--- config.mk ---
export PLATFORM = ihp-sg13g2
export DESIGN_NAME = data_mem_responder
export DESIGN_NICKNAME = d
export VERILOG_FILES = /design/src/rtl/isa_types_pkg.sv /design/src/rtl/data_mem_responder_lane_align.sv /design/src/rtl/data_mem_responder.sv
export SDC_FILE = /design/constraint.sdc
export NUM_CORES = 1
export LEC_CHECK = 0
export BUFFER_PORTS_ARGS = -buffer_cell sg13g2_buf_2
export CORE_ASPECT_RATIO = 0.75
export CORE_MARGIN = 25
export CORE_UTILIZATION = 55
export CTS_CLUSTER_SIZE = 4
export DETAILED_ROUTE_END_ITERATION = 16
export MAX_ROUTING_LAYER = Metal4
export PLACE_DENSITY = 0.85
export SYNTH_ARGS = -nofsm -noshare
export SYNTH_HDL_FRONTEND = slang
export SYNTH_SLANG_ARGS = --single-unit
--- constraint.sdc ---
create_clock -name clk -period 2.9 [get_ports clk]
set_input_delay 0.29 -clock clk [delete_from_list [all_inputs] [get_ports clk]]
set_output_delay 0.29 -clock clk [all_outputs]
set_load 0.03 [all_outputs]
--- src/rtl/isa_types_pkg.sv ---
// Shared ISA-level types: data width, memory access width encoding and helpers.
package isa_types;

  localparam int XLEN = 32;

  typedef enum logic [1:0] {
    W_BYTE = 2'd0,
    W_HALF = 2'd1,
    W_WORD = 2'd2
  } write_width_t;

  function automatic logic [2:0] width_bytes(write_width_t w);
    case (w)
      W_BYTE:  return 3'd1;
      W_HALF:  return 3'd2;
      default: return 3'd4;
    endcase
  endfunction

endpackage

--- src/rtl/data_mem_responder_lane_align.sv ---
// Byte-lane positioning for stores and shift/extend for loads across a two-word window.
module mem_lane_align
  import isa_types::*;
#(
  parameter int XLEN = isa_types::XLEN
) (
  input  logic [1:0]          off_i,
  input  write_width_t        width_i,
  input  logic                unsigned_i,
  input  logic [XLEN-1:0]     wdata_i,
  input  logic [XLEN-1:0]     lo_i,
  input  logic [XLEN-1:0]     hi_i,
  output logic [XLEN/4-1:0]   be8_o,
  output logic [2*XLEN-1:0]   d64_o,
  output logic [XLEN-1:0]     rdata_o
);

  localparam int NB2 = XLEN / 4;

  logic [2:0]      nbytes;
  logic [4:0]      sh;
  logic [NB2-1:0]  mask;
  logic [XLEN-1:0] shifted;

  assign nbytes  = width_bytes(width_i);
  assign sh      = {off_i, 3'b000};
  assign mask    = (NB2'(1) << nbytes) - NB2'(1);
  assign be8_o   = mask << off_i;
  assign d64_o   = {{XLEN{1'b0}}, wdata_i} << sh;
  assign shifted = XLEN'({hi_i, lo_i} >> sh);

  // Sign bit is masked by unsigned_i so LBU/LHU fall out of the same path.
  always_comb begin
    case (width_i)
      W_BYTE:  rdata_o = {{(XLEN-8){~unsigned_i & shifted[7]}}, shifted[7:0]};
      W_HALF:  rdata_o = {{(XLEN-16){~unsigned_i & shifted[15]}}, shifted[15:0]};
      default: rdata_o = shifted;
    endcase
  end

endmodule

--- src/rtl/data_mem_responder.sv ---
// Load/store responder: one request at a time, split into up to two SRAM word
// beats when the access straddles a word boundary, response held until taken.
module data_mem_responder
  import isa_types::*;
#(
  parameter int MEM_WORDS_LOG2 = 10,
  parameter int XLEN           = isa_types::XLEN
) (
  input  logic                      clk,
  input  logic                      rst_n,
  input  logic                      req_valid,
  output logic                      req_ready,
  input  logic                      req_write,
  input  write_width_t              req_width,
  input  logic                      req_unsigned,
  input  logic [XLEN-1:0]           req_addr,
  input  logic [XLEN-1:0]           req_wdata,
  output logic                      resp_valid,
  input  logic                      resp_ready,
  output logic [XLEN-1:0]           resp_rdata,
  output logic                      sram_en,
  output logic                      sram_we,
  output logic [MEM_WORDS_LOG2-1:0] sram_addr,
  output logic [XLEN/8-1:0]         sram_be,
  output logic [XLEN-1:0]           sram_wdata,
  input  logic [XLEN-1:0]           sram_rdata
);

  localparam int NB = XLEN / 8;

  typedef enum logic [2:0] {IDLE, BEAT1, BEAT2, CAPTURE, RESP} state_t;

  state_t                    state_q;
  logic                      req_ready_q;
  logic [1:0]                off_q;
  write_width_t              width_q;
  logic                      write_q;
  logic                      uns_q;
  logic [XLEN-1:0]           wdata_q;
  logic                      split_q;
  logic [XLEN-1:0]           beat1_q;
  logic                      resp_valid_q;
  logic [XLEN-1:0]           resp_rdata_q;
  logic                      sram_en_q;
  logic                      sram_we_q;
  logic [MEM_WORDS_LOG2-1:0] sram_addr_q;
  logic [NB-1:0]             sram_be_q;
  logic [XLEN-1:0]           sram_wdata_q;

  // Aligner sees the live request while idle (to launch beat 1 at accept) and
  // the registered request afterwards (beat 2 lanes, load extension).
  logic                sel_req;
  logic [1:0]          al_off;
  write_width_t        al_width;
  logic                al_uns;
  logic [XLEN-1:0]     al_wdata;
  logic [XLEN-1:0]     al_lo;
  logic [XLEN-1:0]     al_hi;
  logic [2*NB-1:0]     be8;
  logic [2*XLEN-1:0]   d64;
  logic [XLEN-1:0]     ld_data;

  assign sel_req  = (state_q == IDLE);
  assign al_off   = sel_req ? req_addr[1:0] : off_q;
  assign al_width = sel_req ? req_width     : width_q;
  assign al_uns   = sel_req ? req_unsigned  : uns_q;
  assign al_wdata = sel_req ? req_wdata     : wdata_q;
  assign al_lo    = split_q ? beat1_q       : sram_rdata;
  assign al_hi    = split_q ? sram_rdata    : '0;

  mem_lane_align #(.XLEN(XLEN)) u_align (
    .off_i      (al_off),
    .width_i    (al_width),
    .unsigned_i (al_uns),
    .wdata_i    (al_wdata),
    .lo_i       (al_lo),
    .hi_i       (al_hi),
    .be8_o      (be8),
    .d64_o      (d64),
    .rdata_o    (ld_data)
  );

  logic unused_addr_bits;
  assign unused_addr_bits = ^req_addr[XLEN-1:MEM_WORDS_LOG2+2];

  always_ff @(posedge clk or negedge rst_n) begin
    if (!rst_n) begin
      state_q      <= IDLE;
      req_ready_q  <= 1'b0;
      off_q        <= '0;
      width_q      <= W_BYTE;
      write_q      <= 1'b0;
      uns_q        <= 1'b0;
      wdata_q      <= '0;
      split_q      <= 1'b0;
      beat1_q      <= '0;
      resp_valid_q <= 1'b0;
      resp_rdata_q <= '0;
      sram_en_q    <= 1'b0;
      sram_we_q    <= 1'b0;
      sram_addr_q  <= '0;
      sram_be_q    <= '0;
      sram_wdata_q <= '0;
    end else begin
      // SRAM is quiet unless a beat is launched below.
      sram_en_q    <= 1'b0;
      sram_we_q    <= 1'b0;
      sram_be_q    <= '0;
      sram_wdata_q <= '0;
      case (state_q)
        IDLE: begin
          if (req_ready_q && req_valid) begin
            off_q        <= req_addr[1:0];
            width_q      <= req_width;
            write_q      <= req_write;
            uns_q        <= req_unsigned;
            wdata_q      <= req_wdata;
            split_q      <= |be8[2*NB-1:NB];
            req_ready_q  <= 1'b0;
            sram_en_q    <= 1'b1;
            sram_we_q    <= req_write;
            sram_addr_q  <= req_addr[MEM_WORDS_LOG2+1:2];
            sram_be_q    <= be8[NB-1:0];
            sram_wdata_q <= req_write ? d64[XLEN-1:0] : '0;
            state_q      <= BEAT1;
          end else begin
            req_ready_q <= 1'b1;
          end
        end
        BEAT1: begin
          if (split_q) begin
            sram_en_q    <= 1'b1;
            sram_we_q    <= write_q;
            sram_addr_q  <= sram_addr_q + 1'b1;
            sram_be_q    <= be8[2*NB-1:NB];
            sram_wdata_q <= write_q ? d64[2*XLEN-1:XLEN] : '0;
            state_q      <= BEAT2;
          end else if (!write_q) begin
            state_q <= CAPTURE;
          end else begin
            resp_valid_q <= 1'b1;
            resp_rdata_q <= '0;
            state_q      <= RESP;
          end
        end
        BEAT2: begin
          beat1_q <= sram_rdata;
          if (!write_q) begin
            state_q <= CAPTURE;
          end else begin
            resp_valid_q <= 1'b1;
            resp_rdata_q <= '0;
            state_q      <= RESP;
          end
        end
        CAPTURE: begin
          resp_valid_q <= 1'b1;
          resp_rdata_q <= ld_data;
          state_q      <= RESP;
        end
        RESP: begin
          if (resp_ready) begin
            resp_valid_q <= 1'b0;
            req_ready_q  <= 1'b1;
            state_q      <= IDLE;
          end
        end
        default: state_q <= IDLE;
      endcase
    end
  end

  assign req_ready  = req_ready_q;
  assign resp_valid = resp_valid_q;
  assign resp_rdata = resp_rdata_q;
  assign sram_en    = sram_en_q;
  assign sram_we    = sram_we_q;
  assign sram_addr  = sram_addr_q;
  assign sram_be    = sram_be_q;
  assign sram_wdata = sram_wdata_q;

endmodule

==> results.yml, run 1 <==
sta:
  fin_crit_sh_pct: 73.1
  finalCriticalPeriod_ns: 2.12
  fin_skew_ns: 0.00650
  rsz0062_at_grt: "no"
  worstMarginPinSlew_ns: 0.540
  fanout_violations: 1
  slew_violations: 0
  fmax_ghz: 0.472
  slew-limit-headroom_pct: 78.5
  setup_viol: 0
  setup_tns_ns: 0
  timing.hold.ws_ns: 0.0724
  finalHoldViolations: 0
worst_setup_path:
  regToRegSetupSlack_ns: 0.78
  worst_setup_path_start_kind: "flop"
  end_kind: "flop"
  cp.arrival_ns: 2.35
  cp_max_fo: 8
  cp.required_ns: 3.13
  critical_path_class: "reg2reg"
clock_tree:
  ctsResizeCount: 0
  path_clk_slew_ns: 0.03
  cts_root_buf: "buf_8"
  tritoncts: "done"
  clkLatencyLatePin_ns: 0.37
  numCtsBuffers: 49
  cts_setup_buffers: 0
  cts_hold_buf: 0
  clock_sinks: 156
  htreeDepth: 5
  clockBufferDepth: 3
route:
  vias: 7474
  drc: 0
  ant_nets: 0
  wirelength_um: 37100
  routedWlPerCell_um: 34.0
  via_per_inst: 6.85
  drtIter0Drc: 794
  first_pass_iters: 4
placement:
  place_congestion: 0.664
  place_area_sq_mm: 0.0168
  port_buffers: 165
  place_hpwl_um: 28600
finish:
  area_growth_syn_to_layout_pct: 19.8
  layout-drive-gt1-share_pct: 20.9
  fill_cells: 1212
  fin_area_sq_mm: 0.0183
  multi_input_area_sq_mm: 0.00683
  fin_util_pct: 68.3
  finalNetCount: 1193
  n_antenna_cell: 0
  seq_area_sq_mm: 0.00764
yosys:
  ys.flop_type: "dfrbpq_1"
  yosys-top-cells-count: "dfrbpq_1 (156), nand2_1 (127), mux2_1 (120)"
  synth_comb_area_leader: "simple AND/OR/NAND/NOR gates"
  syn_nets: 949
  synth_cell_types: 31
  ys_top_cells_by_area: "dfrbpq_1 (50%), mux2_1 (14%), nand2_1 (6.0%)"
  synth-xor-area-share_pct: 0
  ys_seq_elements: 156
  yosys_warnings: 1
  synthMuxAreaShare_pct: 16.3
  synth_cells: 845
  seq_area_frac_synth_pct: 50.1
  avgSynthCellArea_sq_um: 18.1
  synth_top_area_cell: "dfrbpq_1"
  synth_compound_area_share_pct: 11.9
  netlist_area_sq_mm: 0.0153
  synth_most_common_cell: "dfrbpq_1"
  synth_simple_gate_area_share_pct: 16.6
  netlist.area_leader.share_pct: 50.1
global_route:
  use_metal4_pct: 0.104
  grt_pass1_vias: 7719
  grt_pass1_wl_um: 55500
  track_usage_pct: 14.4
  grt-ovfl-total: 0
  use_metal2_pct: 24.3
  antenna_found_initial: 0
  grt_start_max_net_pins: 17
  busiest_layer: "Metal2"
  use_metal3_pct: 17.8
power_and_ir_drop:
  p_leak_nw: 677
  peakVddDrop_uv: 8500
  powerDensity_mw_per_mm2: 570
run_status:
  status: "complete, but fails checks"
  violations: "max-fanout violations"
floorplan:
  core_sq_mm: 0.0268
  row_count: 37
  taps: 0
  die-height_um: 194
  dieArea_sq_mm: 0.0471
  die_w_um: 242
  initial_utilization_pct: 57.0
  boundaryPins: 186
worst_hold_path:
  min_path_type: "in2reg"
run:
  cap_violations: 0
-- through the flow --
stage                     worst slack, ns  power, W  instances
after CTS                           0.864    0.0104       1091
after global placement              0.970   0.00784       1038
final                               0.781    0.0104       1091
after detailed placement            0.901   0.00795       1038
after global routing                0.662    0.0109       1091
after floorplan                      1.50   0.00703        845
-- area by class of cell --
type / instances / share of cell area [%]
sequential: 156 / 41.8
multi-input combinational: 606 / 37.3
inverter: 11 / 0.337
clock buffer: 49 / 8.23
clock inverter: 4 / 0.119
timing repair buffer: 265 / 12.2
-- where the power goes --
group	internal [W]	switching, W
Combinational	0.00149	0.00210
Sequential	0.00408	0.000367
Clock	0.00164	0.000743
-- path summary, 6_finish.rpt --
path | from | endpoint | cells after the start
setup reg to reg | state_q[1]$_DFFE_PN0P_ | resp_rdata[12]$_DFFE_PN0P_ | 10
hold reg to reg | sram_addr[6]$_DFFE_PN0P_ | sram_addr[6]$_DFFE_PN0P_ | 2
min in group asynchronous | rst_n | beat1_q[23]$_DFFE_PN0P_ | 1
hold / removal | resp_ready | state_q[2]$_DFFE_PN0P_ | 2
max in group asynchronous | rst_n | sram_wdata[10]$_DFF_PN0_ | 5
setup / recovery | state_q[1]$_DFFE_PN0P_ | resp_rdata[12]$_DFFE_PN0P_ | 10
-- sequential cells by signal, indices dropped and copies added (netlist names) --
| register | count |
|---|---|
| req_ready | 1 |
| state_q | 3 |
| uns_q | 1 |
| resp_rdata | 32 |
| sram_be | 4 |
| wdata_q | 32 |
| width_q | 2 |
| sram_addr | 10 |
| sram_wdata | 32 |
| sram_en | 1 |
| write_q | 1 |
| sram_we | 1 |
| resp_valid | 1 |
| split_q | 1 |
| off_q | 2 |
| beat1_q | 32 |
-- cells by family (layout without fill, tap and decap cells) --
group,count (synthesis),in the layout
compound gates,184,184
buf+inv,83,329
flops,156,156
mux,128,128
simple gates,294,294
-- cell usage in the layout (no fill, tap or decap), types with 14 or more instances in the layout --
cell	count
a21oi_1	53
a22oi_1	56
buf_1	98
buf_16	16
buf_2	167
buf_8	33
dfrbpq_1	156
inv_1	14
mux2_1	120
nand2_1	127
nand3_1	68
nand4_1	18
nor2_1	18
o21ai_1	65
-- critical path: stages, from the launching register on --
cell	delay, ns
dfrbpq_1	0.25
or3_1	0.21
buf_1	0.18
mux2_1	0.28
buf_1	0.19
nor2_2	0.15
buf_1	0.19
buf_1	0.20
nand3_1	0.14
nand4_1	0.09
nand3_1	0.11
-- per-layer routing --
metal,wire length [um],vias to the layer above,share of wire (%)
Metal1,-,3662,-
Metal2,18000,3517,49
Metal4,1560,0,4.2
Metal3,17500,295,47
Metal5,0,-,0
Power figures use the tool's default switching activity.
==> inputs of run 2 (changes only) <==
- clock period: 2.9 -> 2.19 ns (I/O delays scaled with it)
==> run 2 against run 1 <==
  * The run still ends with max-fanout violations unresolved
  * Clock skew about the same
  * Cell count increased by 2.2%
  * Utilization increased by 0.72 points
  * Critical endpoint is now sram_wdata[25]$_DFF_PN0_
==> results.yml, run 2 (same netlist as run 1, synthesis figures left out) <==
floorplan:
  dieArea_sq_mm: 0.0471
  core_sq_mm: 0.0268
  die_w_um: 242
  die-height_um: 194
  initial_utilization_pct: 57.0
  row_count: 37
  boundaryPins: 186
  taps: 0
power_and_ir_drop:
  total_power_w: 0.0139
  peakVddDrop_uv: 9430
  powerDensity_mw_per_mm2: 751
  p_leak_nw: 661
clock_tree:
  cts_setup_buffers: 0
  tritoncts: "done"
  ctsResizeCount: 0
  clockBufferDepth: 3
  cts_root_buf: "buf_8"
  clkLatencyLatePin_ns: 0.37
  clock_sinks: 156
  htreeDepth: 5
  path_clk_slew_ns: 0.03
  numCtsBuffers: 49
sta:
  slew_violations: 0
  fin_skew_ns: 0.00631
  worstMarginPinSlew_ns: 0.399
  slew-limit-headroom_pct: 84.1
  rsz0062_at_grt: "no"
  setup_tns_ns: 0
  fin_crit_sh_pct: 85.2
  finalCriticalPeriod_ns: 1.87
  setup_viol: 0
  fmax_ghz: 0.536
  fanout_violations: 1
  finalHoldViolations: 0
global_route:
  grt-ovfl-total: 0
  track_usage_pct: 14.5
  antenna_found_initial: 0
  grt_pass1_wl_um: 55900
  grt_start_max_net_pins: 17
  grt_pass1_vias: 7809
worst_setup_path:
  cp_cell_sequence: "or3_1, buf_1, buf_1, buf_1, mux2_1, nor2_1, a21oi_1, nand2_1, o21ai_1"
  regToRegSetupSlack_ns: 0.32
  cp_slowest_cell: "mux2_1"
  cp.required_ns: 2.42
  cp.arrival_ns: 2.10
  cp_max_fo: 8
  worst_setup_path_start_kind: "flop"
  critPathMostFrequentCell: "buf_1"
  r2r_cells: 9
  max_stage_delay_ns: 0.27
  critical_path_class: "reg2reg"
  end_kind: "flop"
route:
  routedWlPerCell_um: 33.3
  via_per_inst: 6.74
  wirelength_um: 37100
  vias: 7514
  drc: 0
  first_pass_iters: 5
  drtIter0Drc: 632
  ant_nets: 0
run:
  cap_violations: 0
placement:
  dpl.cell_count: 1061
  place_congestion: 0.662
  place_area_sq_mm: 0.0169
  port_buffers: 165
  place_hpwl_um: 29100
finish:
  layout-drive-gt1-share_pct: 20.9
  fin_util_pct: 69.0
  final_cell_mix: "buf_2 (172), dfrbpq_1 (156), nand2_1 (127)"
  finalNetCount: 1217
  final_common_cell: "buf_2"
  n_antenna_cell: 0
  finalNonFillerCells: 1115
  fin_area_sq_mm: 0.0185
  area_growth_syn_to_layout_pct: 21.1
run_status:
  violations: "max-fanout violations"
  status: "complete, but fails checks"
worst_hold_path:
  worstHoldPathCells: 3
  min_path_type: "in2reg"
run 2: cell count changes in the layout (fill, tap and decap cells not counted):
cell,before,now
buf_1,98,116
buf_2,167,172
dlygate4sd3_1,0,1
run 2: layout make-up:
type / count / area [sq um]
clock buffer: 49 / 1500
timing repair buffer: 289 / 2420
clock inverter: 4 / 21.8
multi-input combinational: 606 / 6830
inverter: 11 / 61.7
sequential: 156 / 7640
fill: 1229 / 8310
run 2: repair_timing:
item / CTS / global route
hold endpoints to repair: 2 / 0
hold buffers: 1 / 0
setup endpoints to repair: 0 / 0
run 2: through the flow:
stage               hold slack [ns]  worst slack [ns]
global placement              0.286             0.439
detailed placement            0.289             0.395
finish                       0.0294             0.323
CTS                        0.000773             0.375
global route               0.000343             0.211
floorplan                     0.288             0.798
run 2: power by group:
group          switching, W  internal (W)
Combinational       0.00281       0.00201
Sequential         0.000503       0.00541
Clock              0.000964       0.00217
Total               0.00428       0.00959
run 2: worst paths after layout:
check	start	end
min in group asynchronous	rst_n	wdata_q[20]$_DFFE_PN0P_
worst max-delay path	state_q[1]$_DFFE_PN0P_	sram_wdata[25]$_DFF_PN0_
worst max register to register	state_q[1]$_DFFE_PN0P_	sram_wdata[25]$_DFF_PN0_
worst min register to register	sram_addr[6]$_DFFE_PN0P_	sram_addr[6]$_DFFE_PN0P_
worst min-delay path	req_addr[2]	sram_addr[0]$_DFFE_PN0P_
max in group asynchronous	rst_n	beat1_q[20]$_DFFE_PN0P_
run 2: per-layer routing:
metal / vias to the layer above / wire (um) / track usage, %
Metal5: - / 0 / -
Metal4: 0 / 1540 / 0.331
Metal3: 277 / 17800 / 17.9
Metal2: 3548 / 17800 / 24.3
Metal1: 3689 / - / -
run 2: worst max-delay path: cells and delay by family (launching register included):
family / cells / cell delay, ns
muxes: 1 / 0.27
AOI/OAI and AO/OA: 2 / 0.17
buffers and inverters: 3 / 0.62
and+or+nand+nor: 3 / 0.42
DFF: 1 / 0.25
==> inputs of run 3 (changes only) <==
- CORE_ASPECT_RATIO: 0.75 -> 0.9
- GPL_ROUTABILITY_DRIVEN: not set -> 0
==> run 3 against run 2 <==
  * Combinational power decreased by 2%
  * Critical path depth decreased by 1
  * Largest cell class unchanged
  * Flip-flop and latch count unchanged
  * Global-route usage decreased by 0.45 points
  * Power decreased by 0.78%
  * Clock power about the same
  * Maximum frequency increased by 0.43%
  * Non-clock buffer count decreased by 11
  * The flow still finishes with violations (max-fanout violations)
==> results.yml, run 3 (same netlist as run 1, synthesis figures left out) <==
finish:
  final_cell_mix: "buf_2 (175), dfrbpq_1 (156), nand2_1 (127)"
  fill_cells: 1188
  n_antenna_cell: 0
  seq_area_sq_mm: 0.00764
  final_common_cell: "buf_2"
  area_growth_syn_to_layout_pct: 20.7
  finalNonFillerCells: 1104
  finalNetCount: 1206
  multi_input_area_sq_mm: 0.00683
  layout-drive-gt1-share_pct: 21.5
worst_setup_path:
  cp_slowest_cell: "or3_1"
  critPathCapture: "resp_rdata[11]$_DFFE_PN0P_"
  cp_cell_sequence: "or3_1, mux2_1, buf_1, buf_1, mux2_1, nand3b_1, nand4_1, nand3_1"
  critical_path_class: "reg2reg"
  cp.arrival_ns: 2.09
  max_stage_delay_ns: 0.28
  crit_cells: 8
  cp.required_ns: 2.43
  crit_path_start: "state_q[1]$_DFFE_PN0P_"
  timing.rr.start: "state_q[1]$_DFFE_PN0P_"
  rr_endpoint: "resp_rdata[11]$_DFFE_PN0P_"
  end_kind: "flop"
  cp_top_family: "simple AND/OR/NAND/NOR gates"
  r2r_cells: 8
  crit_buf_inv: 2
  cp_max_fo: 8
  regToRegSetupSlack_ns: 0.33
  worst_setup_path_start_kind: "flop"
clock_tree:
  path_clk_slew_ns: 0.03
  clkLatencyLatePin_ns: 0.37
  tritoncts: "done"
  cts_root_buf: "buf_8"
  ctsResizeCount: 0
  cts_setup_buffers: 0
  htreeDepth: 5
  clockBufferDepth: 3
  clock_sinks: 156
  numCtsBuffers: 49
global_route:
  grt-ovfl-total: 0
  antenna_found_initial: 0
  grt_pass1_vias: 7814
  track_usage_pct: 14.1
  grt_start_max_net_pins: 17
  grt_pass1_wl_um: 54300
route:
  vias: 7396
  drc: 0
  first_pass_iters: 4
  ant_nets: 0
  drtIter0Drc: 568
  routedWlPerCell_um: 32.7
  via_per_inst: 6.70
  wirelength_um: 36100
power_and_ir_drop:
  combPwrFrac_pct: 34.3
  p_leak_nw: 695
  intPower_w: 0.00958
  peakVddDrop_uv: 14800
  p_sw_w: 0.00418
  p_seq_share_pct: 42.9
  pwr-share-clk_pct: 22.8
  swShare_pct: 30.4
  powerDensity_mw_per_mm2: 747
worst_hold_path:
  min_from: "req_width[1]"
  min_path_type: "in2reg"
sta:
  fanout_violations: 1
  rsz0062_at_grt: "no"
  fmax_ghz: 0.538
  slew-limit-headroom_pct: 81.2
  fin_crit_sh_pct: 84.9
  finalHoldViolations: 0
  worstMarginPinSlew_ns: 0.472
  finalCriticalPeriod_ns: 1.86
  slew_violations: 0
  setup_viol: 0
  setup_tns_ns: 0
  fin_skew_ns: 0.00797
placement:
  place_hpwl_um: 27900
  dpl.cell_count: 1050
  port_buffers: 165
floorplan:
  die_w_um: 226
  dieArea_sq_mm: 0.0469
  core_sq_mm: 0.0271
  row_count: 41
  initial_utilization_pct: 56.4
  boundaryPins: 186
  taps: 0
  die-height_um: 208
run_status:
  status: "complete, but fails checks"
  violations: "max-fanout violations"
run:
  cap_violations: 0
run 3: cell types whose count changed in the layout (fill, tap and decap cells not counted), sizes merged:
cell,delta
buf,-11
run 3: power by group through the flow:
stage | clock network (W) | logic [W] | registers, W
after CTS | 0.00314 | 0.00467 | 0.00590
after global routing | 0.00327 | 0.00511 | 0.00599
final | 0.00314 | 0.00472 | 0.00591
after floorplan | 0 | 0.00319 | 0.00612
after global placement | 0 | 0.00452 | 0.00588
after detailed placement | 0 | 0.00461 | 0.00592
run 3: layout make-up:
cell class	instances	area share, %
Sequential cell	156	41.5
Clock inverter	4	0.118
Timing Repair Buffer	278	12.8
Multi-Input combinational cell	606	37.1
Inverter	11	0.335
Clock buffer	49	8.17
run 3: per-stage QoR:
step	hold WS [ns]	utilization (%)	worst slack (ns)	cell area [sq um]	power, W
6_report	0.0260	68.0	0.331	18400	0.0138
5_1_grt	0.00316	68.0	0.157	18400	0.0144
4_1_cts	0.00776	68.0	0.347	18400	0.0137
3_5_place_dp	0.300	62.3	0.364	16900	0.0105
3_3_place_gp	0.287	62.3	0.390	16900	0.0104
2_1_floorplan	0.288	-	0.798	15300	0.00931
run 3: worst min-delay path by stage:
stage,slack [ns],end,depth (start not counted)
2_1_floorplan,0.29,resp_valid$_DFFE_PN0P_,1
4_1_cts,0.008,sram_addr[0]$_DFFE_PN0P_,3
6_report,0.03,width_q[1]$_DFFE_PN0P_,3
3_3_place_gp,0.29,sram_addr[9]$_DFFE_PN0P_,2
3_5_place_dp,0.30,sram_addr[2]$_DFFE_PN0P_,2
5_1_grt,0.003,sram_addr[0]$_DFFE_PN0P_,3
run 3: repair_timing:
action / in CTS / in global routing
endpoints found under the hold margin: 2 / 0
setup endpoints to repair: 0 / 0
hold buffers: 1 / 0
run 3: tightest hold or removal path: stages:
cell and delay [ns]:
buf_2 0.07, nand2_1 0.04, o21ai_1 0.04
run 3: layer usage:
| metal | vias up | routed length [um] | track usage (%) |
|---|---|---|---|
| Metal1 | 3677 | - | - |
| Metal5 | - | 0 | - |
| Metal4 | 0 | 1650 | 0.524 |
| Metal3 | 258 | 17400 | 17.3 |
| Metal2 | 3461 | 17000 | 23.3 |
